## config.mk

```make
export PLATFORM = asap7
export DESIGN_NAME = fetch_ctrl
export DESIGN_NICKNAME = d
export VERILOG_FILES = /design/src/rtl/mips_pkg.sv /design/src/rtl/pc_reg.sv /design/src/rtl/fetch_ctrl.sv
export SDC_FILE = /design/constraint.sdc
export NUM_CORES = 1
export LEC_CHECK = 0
export ABC_AREA = 1
export BUFFER_PORTS_ARGS = -buffer_cell BUFx4_ASAP7_75t_R
export CORE_ASPECT_RATIO = 1.2
export CORE_MARGIN = 2.5
export CORE_UTILIZATION = 50
export CORNER = BC
export DETAILED_ROUTE_END_ITERATION = 7
export PLACE_DENSITY_LB_ADDON = 0.2
export SYNTH_ARGS = -nofsm -noshare
export SYNTH_HDL_FRONTEND = slang
export SYNTH_SLANG_ARGS = --single-unit
export TNS_END_PERCENT = 50
```

## constraint.sdc

```tcl
# times in ps, capacitances in fF
create_clock -name clk -period 250 [get_ports clk]
set_input_delay 50 -clock clk [delete_from_list [all_inputs] [get_ports clk]]
set_output_delay 50 -clock clk [all_outputs]
set_load 3 [all_outputs]
```

## src/rtl/mips_pkg.sv

```systemverilog
// Shared types and constants for the MIPS front end.
// The fetch FSM encoding is fixed so that the state can be probed from legacy tooling.
package mips_pkg;

  localparam int unsigned INSTR_W = 32;
  localparam logic [INSTR_W-1:0] HALT_WORD_DEFAULT = 32'hFFFF_FFFF;

  typedef enum logic [1:0] {
    FS_IDLE    = 2'd0,
    FS_FETCH   = 2'd1,
    FS_DELIVER = 2'd2,
    FS_HALTED  = 2'd3
  } fetch_state_t;

  // Instruction fetches are word aligned; the two low address bits never reach memory.
  function automatic logic [31:0] word_align32(input logic [31:0] addr);
    return {addr[31:2], 2'b00};
  endfunction

endpackage

```

## src/rtl/pc_reg.sv

```systemverilog
// Program counter: async reset to RESET_PC, parallel load, increment by STEP.
// Load wins over increment so a redirect can never be lost to a same-cycle ack.
module pc_reg #(
  parameter int unsigned      WIDTH    = 32,
  parameter logic [WIDTH-1:0] RESET_PC = '0,
  parameter logic [WIDTH-1:0] STEP     = WIDTH'(4)
) (
  input  logic             clk,
  input  logic             rst,
  input  logic             load_i,
  input  logic [WIDTH-1:0] load_val_i,
  input  logic             inc_i,
  output logic [WIDTH-1:0] pc_o
);

  logic [WIDTH-1:0] pc_q;
  logic [WIDTH-1:0] pc_d;

  // NOTE: every variable assigned in always_comb gets a default first so no latch is inferred.
  always_comb begin
    pc_d = pc_q;
    if (load_i) begin
      pc_d = load_val_i;
    end else if (inc_i) begin
      pc_d = pc_q + STEP;
    end
  end

  // NOTE: sequential state uses non-blocking assignments so all registers update together.
  always_ff @(posedge clk or posedge rst) begin
    if (rst) begin
      pc_q <= RESET_PC;
    end else begin
      pc_q <= pc_d;
    end
  end

  assign pc_o = pc_q;

endmodule

```

## src/rtl/fetch_ctrl.sv

```systemverilog
// Instruction-fetch sequencer: owns the PC, fetches words over req/ack and
// hands them to decode over valid/ready, with redirect, stall and halt handling.
module fetch_ctrl
  import mips_pkg::*;
#(
  parameter int unsigned        WIDTH     = 32,
  parameter logic [WIDTH-1:0]   RESET_PC  = '0,
  parameter int unsigned        STEP      = 4,
  parameter logic [INSTR_W-1:0] HALT_WORD = HALT_WORD_DEFAULT
) (
  input  logic               clk,
  input  logic               rst,
  input  logic               start,
  input  logic               stall,
  input  logic               redirect_valid,
  input  logic [WIDTH-1:0]   redirect_pc,
  output logic               imem_req,
  output logic [WIDTH-1:0]   imem_addr,
  input  logic               imem_ack,
  input  logic [INSTR_W-1:0] imem_rdata,
  output logic               instr_valid,
  output logic [INSTR_W-1:0] instr,
  output logic [WIDTH-1:0]   instr_pc,
  input  logic               instr_ready,
  output logic               busy,
  output logic               halted
);

  fetch_state_t state_q, state_d;

  logic [INSTR_W-1:0] instr_q, instr_d;
  logic [WIDTH-1:0]   instr_pc_q, instr_pc_d;
  logic [WIDTH-1:0]   pc;

  logic st_idle, st_fetch, st_deliver, st_halted;
  logic redirect_take, start_take, ack_take, accept, accept_halt;
  logic pc_load, pc_inc;
  logic [WIDTH-1:0] pc_load_val;
  logic [WIDTH-1:0] redirect_target;
  logic redirect_lsb_unused;

  assign st_idle    = (state_q == FS_IDLE);
  assign st_fetch   = (state_q == FS_FETCH);
  assign st_deliver = (state_q == FS_DELIVER);
  assign st_halted  = (state_q == FS_HALTED);

  assign redirect_target     = {redirect_pc[WIDTH-1:2], 2'b00};
  assign redirect_lsb_unused = ^redirect_pc[1:0];

  // Redirect outranks stall; stall outranks a normal ack or acceptance.
  assign redirect_take = redirect_valid & (st_fetch | st_deliver);
  assign start_take    = start & (st_idle | st_halted);
  assign ack_take      = st_fetch & imem_ack & ~stall & ~redirect_valid;
  assign accept        = st_deliver & instr_ready & ~stall & ~redirect_valid;
  assign accept_halt   = accept & (instr_q == HALT_WORD);

  always_comb begin
    state_d = state_q;
    unique case (state_q)
      FS_IDLE: begin
        if (start_take) state_d = FS_FETCH;
      end
      FS_FETCH: begin
        if (redirect_take)  state_d = FS_FETCH;
        else if (ack_take)  state_d = FS_DELIVER;
      end
      FS_DELIVER: begin
        if (redirect_take)     state_d = FS_FETCH;
        else if (accept_halt)  state_d = FS_HALTED;
        else if (accept)       state_d = FS_FETCH;
      end
      FS_HALTED: begin
        if (start_take) state_d = FS_FETCH;
      end
      default: state_d = FS_IDLE;
    endcase
  end

  always_comb begin
    instr_d    = instr_q;
    instr_pc_d = instr_pc_q;
    if (ack_take) begin
      instr_d    = imem_rdata;
      instr_pc_d = pc;
    end
  end

  assign pc_load     = redirect_take | start_take;
  assign pc_load_val = redirect_take ? redirect_target : RESET_PC;
  assign pc_inc      = ack_take;

  pc_reg #(
    .WIDTH    (WIDTH),
    .RESET_PC (RESET_PC),
    .STEP     (WIDTH'(STEP))
  ) u_pc_reg (
    .clk        (clk),
    .rst        (rst),
    .load_i     (pc_load),
    .load_val_i (pc_load_val),
    .inc_i      (pc_inc),
    .pc_o       (pc)
  );

  always_ff @(posedge clk or posedge rst) begin
    if (rst) begin
      state_q    <= FS_IDLE;
      instr_q    <= '0;
      instr_pc_q <= '0;
    end else begin
      state_q    <= state_d;
      instr_q    <= instr_d;
      instr_pc_q <= instr_pc_d;
    end
  end

  assign imem_req    = st_fetch & ~stall;
  assign imem_addr   = pc;
  assign instr_valid = st_deliver;
  assign instr       = instr_q;
  assign instr_pc    = instr_pc_q;
  assign busy        = st_fetch | st_deliver;
  assign halted      = st_halted;

endmodule
```

==> results of run 1 <==
[cell type report]
| cell class | instances | area, um2 | share of cell area, % |
|---|---|---|---|
| clock inverters | 5 | 0.671 | 0.618 |
| inverters | 112 | 5.00 | 4.61 |
| repair buffers | 181 | 18.7 | 17.3 |
| multi-input cells | 410 | 39.9 | 36.7 |
| flip-flops and latches | 94 | 35.6 | 32.8 |
| well taps | 102 | 2.97 | 2.74 |
| tie cells | 98 | 4.29 | 3.95 |
| clock buffers | 11 | 1.39 | 1.28 |
[sequential cells by signal (all words and copies together) (netlist names)]
signal and count:
instr 32, instr_pc 30, state_q 2, u_pc_reg.pc_o 30
[cell families after synthesis]
group,Yosys count
buf+inv,150
other cells,2
simple gates,252
xor+xnor,3
compound gates,155
flops,94
[power by group through the flow]
stage	clock network [mW]	logic [mW]	registers [mW]
after floorplan	0	1.59	1.10
after global placement	0	2.16	1.17
after detailed placement	0	2.18	1.18
after CTS	0.369	2.19	1.16
after global routing	0.387	2.28	1.17
final	0.364	2.18	1.15
[placed cells by master (no fill, tap or decap), types with 2 or more instances in the layout]
| cell | netlist | routed |
|---|---|---|
| AND2x2 | 12 | 12 |
| TIELOx1 | 1 | 4 |
| AO21x1 | 71 | 71 |
| NAND3x1 | 7 | 7 |
| OAI21x1 | 19 | 19 |
| TIEHIx1 | 1 | 94 |
| BUFx6f | 2 | 3 |
| BUFx4 | 0 | 173 |
| AND3x1 | 37 | 37 |
| BUFx12 | 0 | 2 |
| OR4x1 | 8 | 8 |
| INVx2 | 2 | 3 |
| DFFASRHQNx1 | 94 | 94 |
| BUFx3 | 6 | 13 |
| NAND2x1 | 74 | 74 |
| AOI22x1 | 10 | 10 |
| NAND2x2 | 6 | 6 |
| AOI21x1 | 46 | 46 |
| INVx1 | 109 | 108 |
| INVx4 | 0 | 2 |
| INVx5 | 1 | 2 |
| OA21x2 | 8 | 8 |
| NOR2x1 | 103 | 103 |
| NOR3x1 | 2 | 2 |
[layer usage]
| layer | routed length, um | part of all wire (%) | GRT usage, % |
|---|---|---|---|
| M3 | 1080 | 48 | 17.0 |
| M6 | 0 | 0 | 0 |
| M5 | 146 | 6.5 | 3.32 |
| M4 | 267 | 12 | 3.72 |
| M7 | 0 | 0 | 0 |
| M2 | 762 | 34 | 16.7 |
[worst paths after layout]
check | from | endpoint | slack [ps] | depth (start not counted)
max | state_q[0] | u_pc_reg.pc_o[14] | 9 | 8
min | rst | u_pc_reg.pc_o[15] | 16 | 2
max reg2reg | state_q[0] | u_pc_reg.pc_o[14] | 9 | 8
min reg2reg | instr_pc[5] | instr_pc[5] | 48 | 2
max in group asynchronous | rst | u_pc_reg.pc_o[3] | 171 | 3
min in group clk | redirect_pc[10] | u_pc_reg.pc_o[10] | 17 | 3
[worst max-delay path, delay by kind of cell (launching register included)]
family / cells / cell delay (ps)
AOI/OAI and AO/OA: 3 / 35
buffers and inverters: 2 / 45
and+or+nand+nor: 3 / 59
DFF: 1 / 62
==> results by group, run 1 <==
Status
  – Outcome: finished clean

Clock tree
  – CTS tree: done
  – Postcts setup bufs: 0
  – TritonCTS Sinks: 94
  – Num CTS Buffers: 9
  – Worst-path clk slew: 22 ps
  – Worst-Skew Late Latency: 50 ps
  – Clk buf depth: 2
  – Hold buffers post-CTS: 0
  – CTS resizes: 0
  – Root buffer cell: BUFx4
  – H-tree depth: 3

Power
  – Power, Total: ~3.7 mW
  – Logic pwr share: 59.0%
  – Share of total power in the clock network: 9.8%
  – Share of power burned in registers: 31.2%
  – Sw frac: 45.5%
  – Pwr per Cell Area: 34100 mW/mm2
  – Sw power: 1.69 mW
  – Peak supply drop: 0.00687 V
  – Leak: 52.1 nW
  – Int Power: 2.02 mW

Cells and area
  – Util after Layout: 67.3%
  – Layout Nets: 977
  – Final instance area: 109 um2
  – Synth-to-Final Area Change: 29.8%
  – Share of cells above drive strength 1: between 20 and 30%
  – Ant diodes: 0
  – Fill cells: a little over 900
  – Fin cells: a little over 1k

Setup path
  – Endpoint class of the critical path: register
  – CP cell instances: INVx1, AND3x1, NAND2x2, BUFx24, NOR2x1, AOI21x1, OAI21x1, AOI21x1
  – Worst-path fanout max: 67
  – CP dominant cell by count: AOI21x1
  – CP max stage cell: DFFASRHQNx1
  – Critical setup path kind: register to register
  – Worst endpoint required time: 287 ps
  – CP startpoint kind: register
  – Worst path arrival time: 278 ps
  – Worst stage delay on the critical path: between 60 and 70 ps

Global route
  – Vias in the first global route: approximately 6.2k
  – Total gr overflow: 0
  – Gr usage total: 8.36%
  – Pin count of the biggest net entering global routing: 68
  – First-pass GRT wire length: 3.42 mm

Min path
  – Hold Crit Class: input pin to asynchronous set/reset pin

Timing
  – Setup Skew: between 3 and 4 ps
  – Final Cycle Share: 96.6%
  – Final setup viols: 0
  – Slew Limit Fails: 0
  – Post-route minimum period: about 240 ps
  – Hold Fails Final Rpt: 0
  – RSZ-0062 raised after global routing: false
  – Max_slew headroom: 73.0%
  – Total Neg Setup Slack: 0 ps
  – Slew @ Worst Pin: 86.3 ps
  – Fmax: 4.14 GHz
  – Hold slack: around 16 ps
  – Worst Setup Slack, final: 8.61 ps

Detailed routing
  – Number of detailed-route iterations in the first pass: 4
  – Vias/cell: 6.44
  – DRC: 0
  – Via count: ~6.5k
  – DRT iter0 DRCs: roughly 160
  – Post-route ant nets: 0
  – DRT Wirelength: approximately 2.3 mm
  – Drt wl/cell: between 2 and 2.5 um

Synthesis
  – Most instantiated cells after synthesis: 109 x INVx1, 103 x NOR2x1, 94 x DFFASRHQNx1
  – Post-synthesis simple-gate area fraction: 27.7%
  – Compound-Gate Fraction of Synth Area: 19.4%
  – Register area share after synthesis: 42.6%
  – Asr flop ratio synth: between 90% and 100%
  – Synth top area share: 42.6%
  – Adder-cell area share of the yosys netlist: 0%
  – Flops & latches, synth: between 90 and 100
  – Synth area leader: DFFASRHQNx1
  – Post-synthesis cell count: 656
  – Xor/xnor cell area share of the yosys netlist: 0.610%
  – Syn Area/Cell: 0.128 um2
  – Dominant synthesized flop cell: DFFASRHQNx1
  – Largest family of logic cells by synthesized area: simple AND/OR/NAND/NOR gates
  – Top cells by area, synth: DFFASRHQNx1 43%, NOR2x1 11%, NAND2x1 7.7%
  – Synthesis Warnings: 1
  – Yosys cell types: 30
  – Most common cell in the synthesized netlist: INVx1
  – Post-Syn Area: 83.6 um2

Placement
  – Placed insts: 995
  – Detailed placement HPWL: 1.79 mm
  – Port bufs: 164
  – Dpl cell area: 106 um2
  – Place WS: ~14 ps
  – Gpl congestion: between 0.5 and 0.6

Floorplan
  – Initial core utilization: 51.8%
  – I/O pin count: around 170
  – Die Y: 19.2 um
  – Cell Rows: 51
  – Core ar.: 161 um2
  – Die W: about 17 um
  – DIE AREA: about 320 um2

Run
  – Max cap viols: 0
Note: power is estimated with default switching activity, not from simulation.
==> run 2: changes to the inputs <==
--- a/config.mk
+++ b/config.mk
@@ -5,7 +5,6 @@
 export SDC_FILE = /design/constraint.sdc
 export NUM_CORES = 1
 export LEC_CHECK = 0
-export ABC_AREA = 1
 export BUFFER_PORTS_ARGS = -buffer_cell BUFx4_ASAP7_75t_R
 export CORE_ASPECT_RATIO = 1.2
 export CORE_MARGIN = 2.5
@@ -13,7 +12,10 @@
 export CORNER = BC
 export DETAILED_ROUTE_END_ITERATION = 7
 export PLACE_DENSITY_LB_ADDON = 0.2
+export SETUP_SLACK_MARGIN = 2.0
 export SYNTH_ARGS = -nofsm -noshare
 export SYNTH_HDL_FRONTEND = slang
+export SYNTH_HIERARCHICAL = 1
+export SYNTH_MINIMUM_KEEP_SIZE = 0
 export SYNTH_SLANG_ARGS = --single-unit
 export TNS_END_PERCENT = 50
==> run 2 against run 1 <==
  * Register-to-register slack improved by 5 ps
  * Clock skew rose by 0.49 ps
  * Utilization rose by 0.19 points
  * Area after synthesis fell by 6.4%
  * Global-route usage fell by 0.50 points
  * Clock power rose by 1%
  * Wire length fell by 12%
  * Sequential share of layout area rose by 3.1 points
  * Combinational power fell by 5%
==> results by group, run 2 <==
Status
  – Outcome: finished clean

Clock tree
  – Num CTS Buffers: 9 (unchanged)
  – Hold buffers post-CTS: 0 (unchanged)
  – Root buffer cell: BUFx4
  – Worst-Skew Late Latency: 49 ps (about the same)
  – H-tree depth: 3 (unchanged)
  – TritonCTS Sinks: 98 (+4.3%)
  – Worst-path clk slew: 22 ps (about the same)
  – CTS tree: done
  – Clk buf depth: 2 (unchanged)

Cells and area
  – Multi-input gate area: 32.6 um2 (-18%)
  – Layout Nets: 904 (-7.5%)
  – Ant diodes: 0 (unchanged)
  – Sequential Area: 37.1 um2 (+4.3%)
  – Share of cells above drive strength 1: 47.7% (+23 points)
  – Commonest non-fill, non-tap cell in the layout: BUFx4
  – Synth-to-Final Area Change: 31.9%
  – Fin cells: 938 (-7.4%)
  – Fill cells: 842 (-9.8%)
  – Most frequent cells in the layout: 176 x BUFx4, 104 x INVx1, 98 x DFFASRHQNx1, 98 x TIEHIx1, 69 x OA21x2

Placement
  – Gpl congestion: 0.544 (-9.0%)
  – Port bufs: 168 (+2.4%)
  – Placed insts: 916 (-7.9%)
  – Detailed placement HPWL: 1.54 mm (-14%)

Synthesis
  – Yosys cell types: 36 (+20%)
  – Most instantiated cells after synthesis: 106 x INVx1, 98 x DFFASRHQNx1, 69 x OA21x2
  – Post-Syn Area: 78.3 um2 (-6.4%)
  – Flops & latches, synth: 98 (+4.3%)
  – Syn Area/Cell: 0.139 um2 (+8.9%)
  – Top cells by area, synth: DFFASRHQNx1 47%, OA21x2 9.0%, OR2x2 7.4%
  – Synth area leader: DFFASRHQNx1
  – Post-synthesis cell count: 564 (-14%)
  – Synth top area share: 47.4% (+4.8 points)
  – Most common cell in the synthesized netlist: INVx1
  – Asr flop ratio synth: 100% (unchanged)
  – Dominant synthesized flop cell: DFFASRHQNx1
  – Register area share after synthesis: 47.4% (+4.8 points)
  – Synthesis Warnings: 33 (+32)

Global route
  – M4 global-route usage: 5.85% (+2.1 points)
  – Pin count of the biggest net entering global routing: 69 (+1.5%)
  – Vias in the first global route: 5804 (-6.9%)
  – Gr usage total: 7.86% (-0.50 points)
  – GR peak layer: M3
  – GR Layer Usage M3: 15.0% (-2.0 points)
  – M2 Resource Use GR: 14.2% (-2.5 points)
  – First-pass GRT wire length: 3.04 mm (-11%)
  – Total gr overflow: 0 (unchanged)

Timing
  – Final setup viols: 0 (unchanged)
  – Fmax: 4.22 GHz (+2.0%)
  – RSZ-0062 raised after global routing: false
  – Slew Limit Fails: 0 (unchanged)
  – Post-route minimum period: 237 ps (-4.62 ps)
  – Hold Fails Final Rpt: 0 (unchanged)
  – Final Cycle Share: 94.7% (-1.8 points)
  – Max_slew headroom: 63.6% (-9.5 points)
  – Slew @ Worst Pin: 117 ps (+30.2 ps)
  – Hold slack: 21.7 ps (+5.44 ps)
  – Setup Skew: 3.88 ps (+0.488 ps)

Setup path
  – R2R cell count: 9 (+1)
  – Critical setup path kind: register to register
  – Worst path arrival time: 273 ps (-5 ps)
  – CP startpoint kind: register
  – Endpoint class of the critical path: register
  – Worst endpoint required time: 286 ps (about the same)
  – Worst-path fanout max: 8 (-88%)

Floorplan
  – Die W: 16.4 um (-2.3%)
  – I/O pin count: 171 (unchanged)
  – Die Y: 18.7 um (-2.4%)
  – Initial core utilization: 51.2% (-0.69 points)
  – Core ar.: 153 um2 (-5.1%)
  – DIE AREA: 307 um2 (-4.6%)
  – Cell Rows: 50 (-2.0%)

Power
  – Share of power burned in registers: 31.9% (+0.7 points)
  – Leak: 58.3 nW (+12%)
  – Share of total power in the clock network: 10.3% (+0.5 points)
  – Sw frac: 37.3% (-8.2 points)
  – Int Power: 2.25 mW (+11%)
  – Pwr per Cell Area: 34700 mW/mm2 (+1.7%)
  – Sw power: 1.33 mW (-21%)
  – Logic pwr share: 57.8% (-1.2 points)
  – Peak supply drop: 0.00689 V (+0.34%)

Run
  – Max cap viols: 0 (unchanged)

Detailed routing
  – Drt wl/cell: 2.12 um (-4.8%)
  – DRT Wirelength: 1.99 mm (-12%)
  – Number of detailed-route iterations in the first pass: 4 (unchanged)
  – Post-route ant nets: 0 (unchanged)
  – DRC: 0 (unchanged)
  – DRT iter0 DRCs: 147 (-9.8%)
  – Via count: 5845 (-10%)
  – Vias/cell: 6.23 (-3.3%)

Min path
  – Hold Crit Class: input pin to register
  – WHS Path Cells: 3
[run 2: logic make-up after synthesis]
logic type / share of synthesized area, %
other: 0.168
DFF: 47.4
xor gates and xnor gates: 4.84
buffers and inverters: 10.7
and+or+nand+nor: 22.1
AOI/OAI and AO/OA: 14.7
[run 2: worst max-delay path: stages (launching register included)]
cell	delay [ps]
DFFASRHQNx1	45
BUFx3	17
INVx4	6
OR5x1	34
INVx2	13
INVx4	9
OR3x2	34
OR5x1	39
XNOR2x1	10
AO21x2	15
[run 2: layout make-up]
class,count,area share (%)
clock inverters,3,0.226
well taps,100,2.82
tie cells,100,4.23
clock buffers,13,1.58
inverters,108,4.69
flip-flops and latches,98,36.0
multi-input cells,324,31.6
repair buffers,192,18.9
[run 2: path summary, 6_finish.rpt]
kind / startpoint / to / slack [ps]
min reg2reg: instr_pc[12] / instr_pc[12] / 49
max in group asynchronous: rst / instr[8] / 164
max reg2reg: state_q[1] / u_pc_reg/pc_o[22] / 13
min in group asynchronous: rst / instr_pc[10] / 24
min: imem_ack / state_q[0] / 22
max: state_q[1] / u_pc_reg/pc_o[22] / 13
[run 2: power by group through the flow]
stage                     Clock, mW  Combinational, mW  Sequential [mW]
after floorplan                   0               1.39             1.15
after global placement            0               2.03             1.16
after detailed placement          0               2.05             1.16
after CTS                     0.372               2.07             1.14
after global routing          0.387               2.17             1.16
final                         0.369               2.07             1.14
[run 2: per-layer routing]
layer / wire (um) / part of all wire (%)
M5: 148 / 7.4
M3: 901 / 45
M4: 337 / 17
M2: 600 / 30
M6: 0 / 0
M7: 0 / 0
[run 2: repair_timing]
item | CTS | global route
hold endpoints to repair | 0 | 0
setup buffers | 1 | 5
gates resized for setup | 1 | 1
pin swaps | 0 | 0
setup endpoints to repair | 1 | 1
[run 2: through the flow]
step	util, %	setup WS, ps	instance area [um2]	setup TNS [ps]	power (mW)
2_1_floorplan	-	-20.6	82.8	-157	2.53
3_3_place_gp	65.9	5.49	101	0	3.19
3_5_place_dp	65.9	3.38	101	0	3.21
4_1_cts	67.2	2.07	103	0	3.59
5_1_grt	67.5	4.24	103	0	3.71
6_report	67.5	13.2	103	0	3.58
==> run 3: changes to the inputs <==
--- a/config.mk
+++ b/config.mk
@@ -13,6 +13,7 @@
 export DETAILED_ROUTE_END_ITERATION = 7
 export PLACE_DENSITY_LB_ADDON = 0.2
 export SETUP_SLACK_MARGIN = 2.0
+export SKIP_LAST_GASP = 1
 export SYNTH_ARGS = -nofsm -noshare
 export SYNTH_HDL_FRONTEND = slang
 export SYNTH_HIERARCHICAL = 1
==> constraint.sdc (replaced) <==
# times in ps, capacitances in fF
create_clock -name clk -period 250 [get_ports clk]
set_input_delay 25 -clock clk [delete_from_list [all_inputs] [get_ports clk]]
set_output_delay 25 -clock clk [all_outputs]
set_load 3 [all_outputs]
==> run 3 against run 2 <==
  * Cell count fell by 1.1%
  * Clock skew fell by 0.51 ps
  * Non-clock buffer count fell by 8
  * Hold slack got worse by 18 ps
  * Cell area fell by 1.0%
  * Total power fell by 1.8%
  * Combinational power barely moved
  * Via count rose by 1.1%
  * Maximum frequency fell by 1.5%
  * Wire length rose by 1.3%
  * Largest power group unchanged
==> results by group, run 3 (synthesis results as in run 2) <==
Clock tree
  – Worst-Skew Late Latency: 49 ps (about the same)
  – H-tree depth: 3 (unchanged)
  – CTS tree: done
  – Postcts setup bufs: 0 (-1)
  – TritonCTS Sinks: 98 (unchanged)
  – Num CTS Buffers: 9 (unchanged)
  – Root buffer cell: BUFx4
  – Clk buf depth: 2 (unchanged)
  – Worst-path clk slew: 21 ps (about the same)

Setup path
  – Endpoint class of the critical path: register
  – Worst endpoint required time: 286 ps (about the same)
  – Critical setup path kind: register to register
  – Worst path arrival time: 276 ps (+3 ps)
  – CP startpoint kind: register
  – Worst-path fanout max: 11 (+3)

Placement
  – Port bufs: 168 (unchanged)
  – Detailed placement HPWL: 1.56 mm (+1.1%)
  – Gpl congestion: 0.556 (+2.3%)
  – Dpl cell area: 100 um2 (-0.43%)

Global route
  – Pin count of the biggest net entering global routing: 69 (unchanged)
  – Vias in the first global route: 5794 (-0.17%)
  – First-pass GRT wire length: 3.08 mm (+1.2%)
  – Gr usage total: 7.99% (+0.13 points)
  – Total gr overflow: 0 (unchanged)

Floorplan
  – I/O pin count: 171 (unchanged)
  – Cell Rows: 50 (unchanged)
  – Core ar.: 153 um2 (unchanged)
  – DIE AREA: 307 um2 (unchanged)
  – Die Y: 18.7 um (unchanged)
  – Die W: 16.4 um (unchanged)
  – Initial core utilization: 51.2% (unchanged)

Timing
  – Hold Fails Final Rpt: 0 (unchanged)
  – Fmax: 4.16 GHz (-1.5%)
  – Hold slack: 3.87 ps (-17.8 ps)
  – Final setup viols: 0 (unchanged)
  – Setup Skew: 3.37 ps (-0.510 ps)
  – Slew @ Worst Pin: 139 ps (+22.0 ps)
  – Final Cycle Share: 96.1% (+1.4 points)
  – Slew Limit Fails: 0 (unchanged)
  – Post-route minimum period: 240 ps (+3.51 ps)
  – Total Neg Setup Slack: 0 ps (unchanged)
  – RSZ-0062 raised after global routing: false
  – Max_slew headroom: 56.7% (-6.9 points)

Cells and area
  – Multi-input gate area: 32.6 um2 (unchanged)
  – Final instance area: 102 um2 (-1.0%)
  – Share of cells above drive strength 1: 47.1% (-0.63 points)
  – Most frequent cells in the layout: 177 x BUFx4, 104 x INVx1, 98 x DFFASRHQNx1, 98 x TIEHIx1, 69 x OA21x2
  – Util after Layout: 66.8% (-0.70 points)
  – Synth-to-Final Area Change: 30.6%
  – Fill cells: 818 (-2.9%)
  – Sequential Area: 37.1 um2 (unchanged)
  – Commonest non-fill, non-tap cell in the layout: BUFx4
  – Ant diodes: 0 (unchanged)
  – Layout Nets: 896 (-0.88%)

Power
  – Pwr per Cell Area: 34400 mW/mm2 (-0.75%)
  – Sw power: 1.33 mW (-0.37%)
  – Logic pwr share: 57.9% (about the same)
  – Share of power burned in registers: 32.6% (+0.7 points)
  – Leak: 56.9 nW (-2.4%)
  – Share of total power in the clock network: 9.4% (-0.9 points)
  – Peak supply drop: 0.00962 V (+40%)
  – Int Power: 2.19 mW (-2.6%)
  – Sw frac: 37.8% (+0.54 points)

Detailed routing
  – Number of detailed-route iterations in the first pass: 4 (unchanged)
  – DRT Wirelength: 2.01 mm (+1.3%)
  – Vias/cell: 6.37 (+2.2%)
  – DRT iter0 DRCs: 222 (+51%)
  – WL M2: 630 um (+5.0%)
  – Wire length on M3: 917 um (+1.8%)
  – Drt wl/cell: 2.17 um (+2.4%)
  – M4 WL post-DR: 317 um (-5.9%)
  – Via count: 5910 (+1.1%)
  – Post-route ant nets: 0 (unchanged)
  – DRC: 0 (unchanged)

Status
  – Outcome: finished clean

Min path
  – Hold Crit Class: input pin to register

Run
  – Max cap viols: 0 (unchanged)
[run 3: worst paths after layout]
check / from / end / slack [ps] / depth (start not counted)
setup / recovery: state_q[1] / u_pc_reg/pc_o[25] / 10 / 8
setup reg to reg: state_q[1] / u_pc_reg/pc_o[25] / 10 / 8
hold / removal: redirect_pc[13] / u_pc_reg/pc_o[13] / 4 / 3
min in group asynchronous: rst / instr[29] / 11 / 3
max in group asynchronous: rst / instr[14] / 177 / 4
hold reg to reg: instr_pc[13] / instr_pc[13] / 49 / 2
[run 3: timing repair]
| action | CTS | global route |
|---|---|---|
| endpoints found under the setup margin | 1 | 1 |
| resized for setup | 1 | 2 |
| endpoints found under the hold margin | 18 | 1 |
| hold buffers | 2 | 1 |
[run 3: through the flow]
step / power, mW / setup WS, ps / std cells
floorplan: 2.53 / -22.0 / 661
global placement: 3.18 / 17.7 / 911
detailed placement: 3.21 / 13.8 / 911
CTS: 3.53 / 6.77 / 927
global route: 3.64 / 3.10 / 928
finish: 3.52 / 9.71 / 928
[run 3: critical path, stage by stage (launching register included)]
cell and delay, ps:
DFFASRHQNx1 53, INVx4 10, OR5x1 38, INVx2 13, INVx4 10, OR3x2 35, OR5x1 40, XNOR2x1 10
AO21x2 15
[run 3: final cells by class]
type | instances | area share, %
flip-flops and latches | 98 | 36.3
well taps | 100 | 2.85
repair buffers | 184 | 18.4
clock inverters | 2 | 0.143
tie cells | 100 | 4.28
clock buffers | 12 | 1.37
inverters | 108 | 4.73
multi-input cells | 324 | 31.9
[run 3: power by group through the flow]
stage	logic [mW]	clock network, mW	registers [mW]
detailed placement	2.04	0	1.17
finish	2.04	0.332	1.15
global placement	2.02	0	1.16
CTS	2.05	0.334	1.15
global route	2.13	0.351	1.16
floorplan	1.39	0	1.15
[run 3: metal layers]
metal / global-route usage [%] / vias up / share of wire (%)
M4: 5.65 / 103 / 16
M6: 0 / 0 / 0
M1: - / 2211 / -
M7: 0 / - / 0
M3: 15.1 / 396 / 46
M5: 3.94 / 2 / 7.4
M2: 14.9 / 3198 / 31
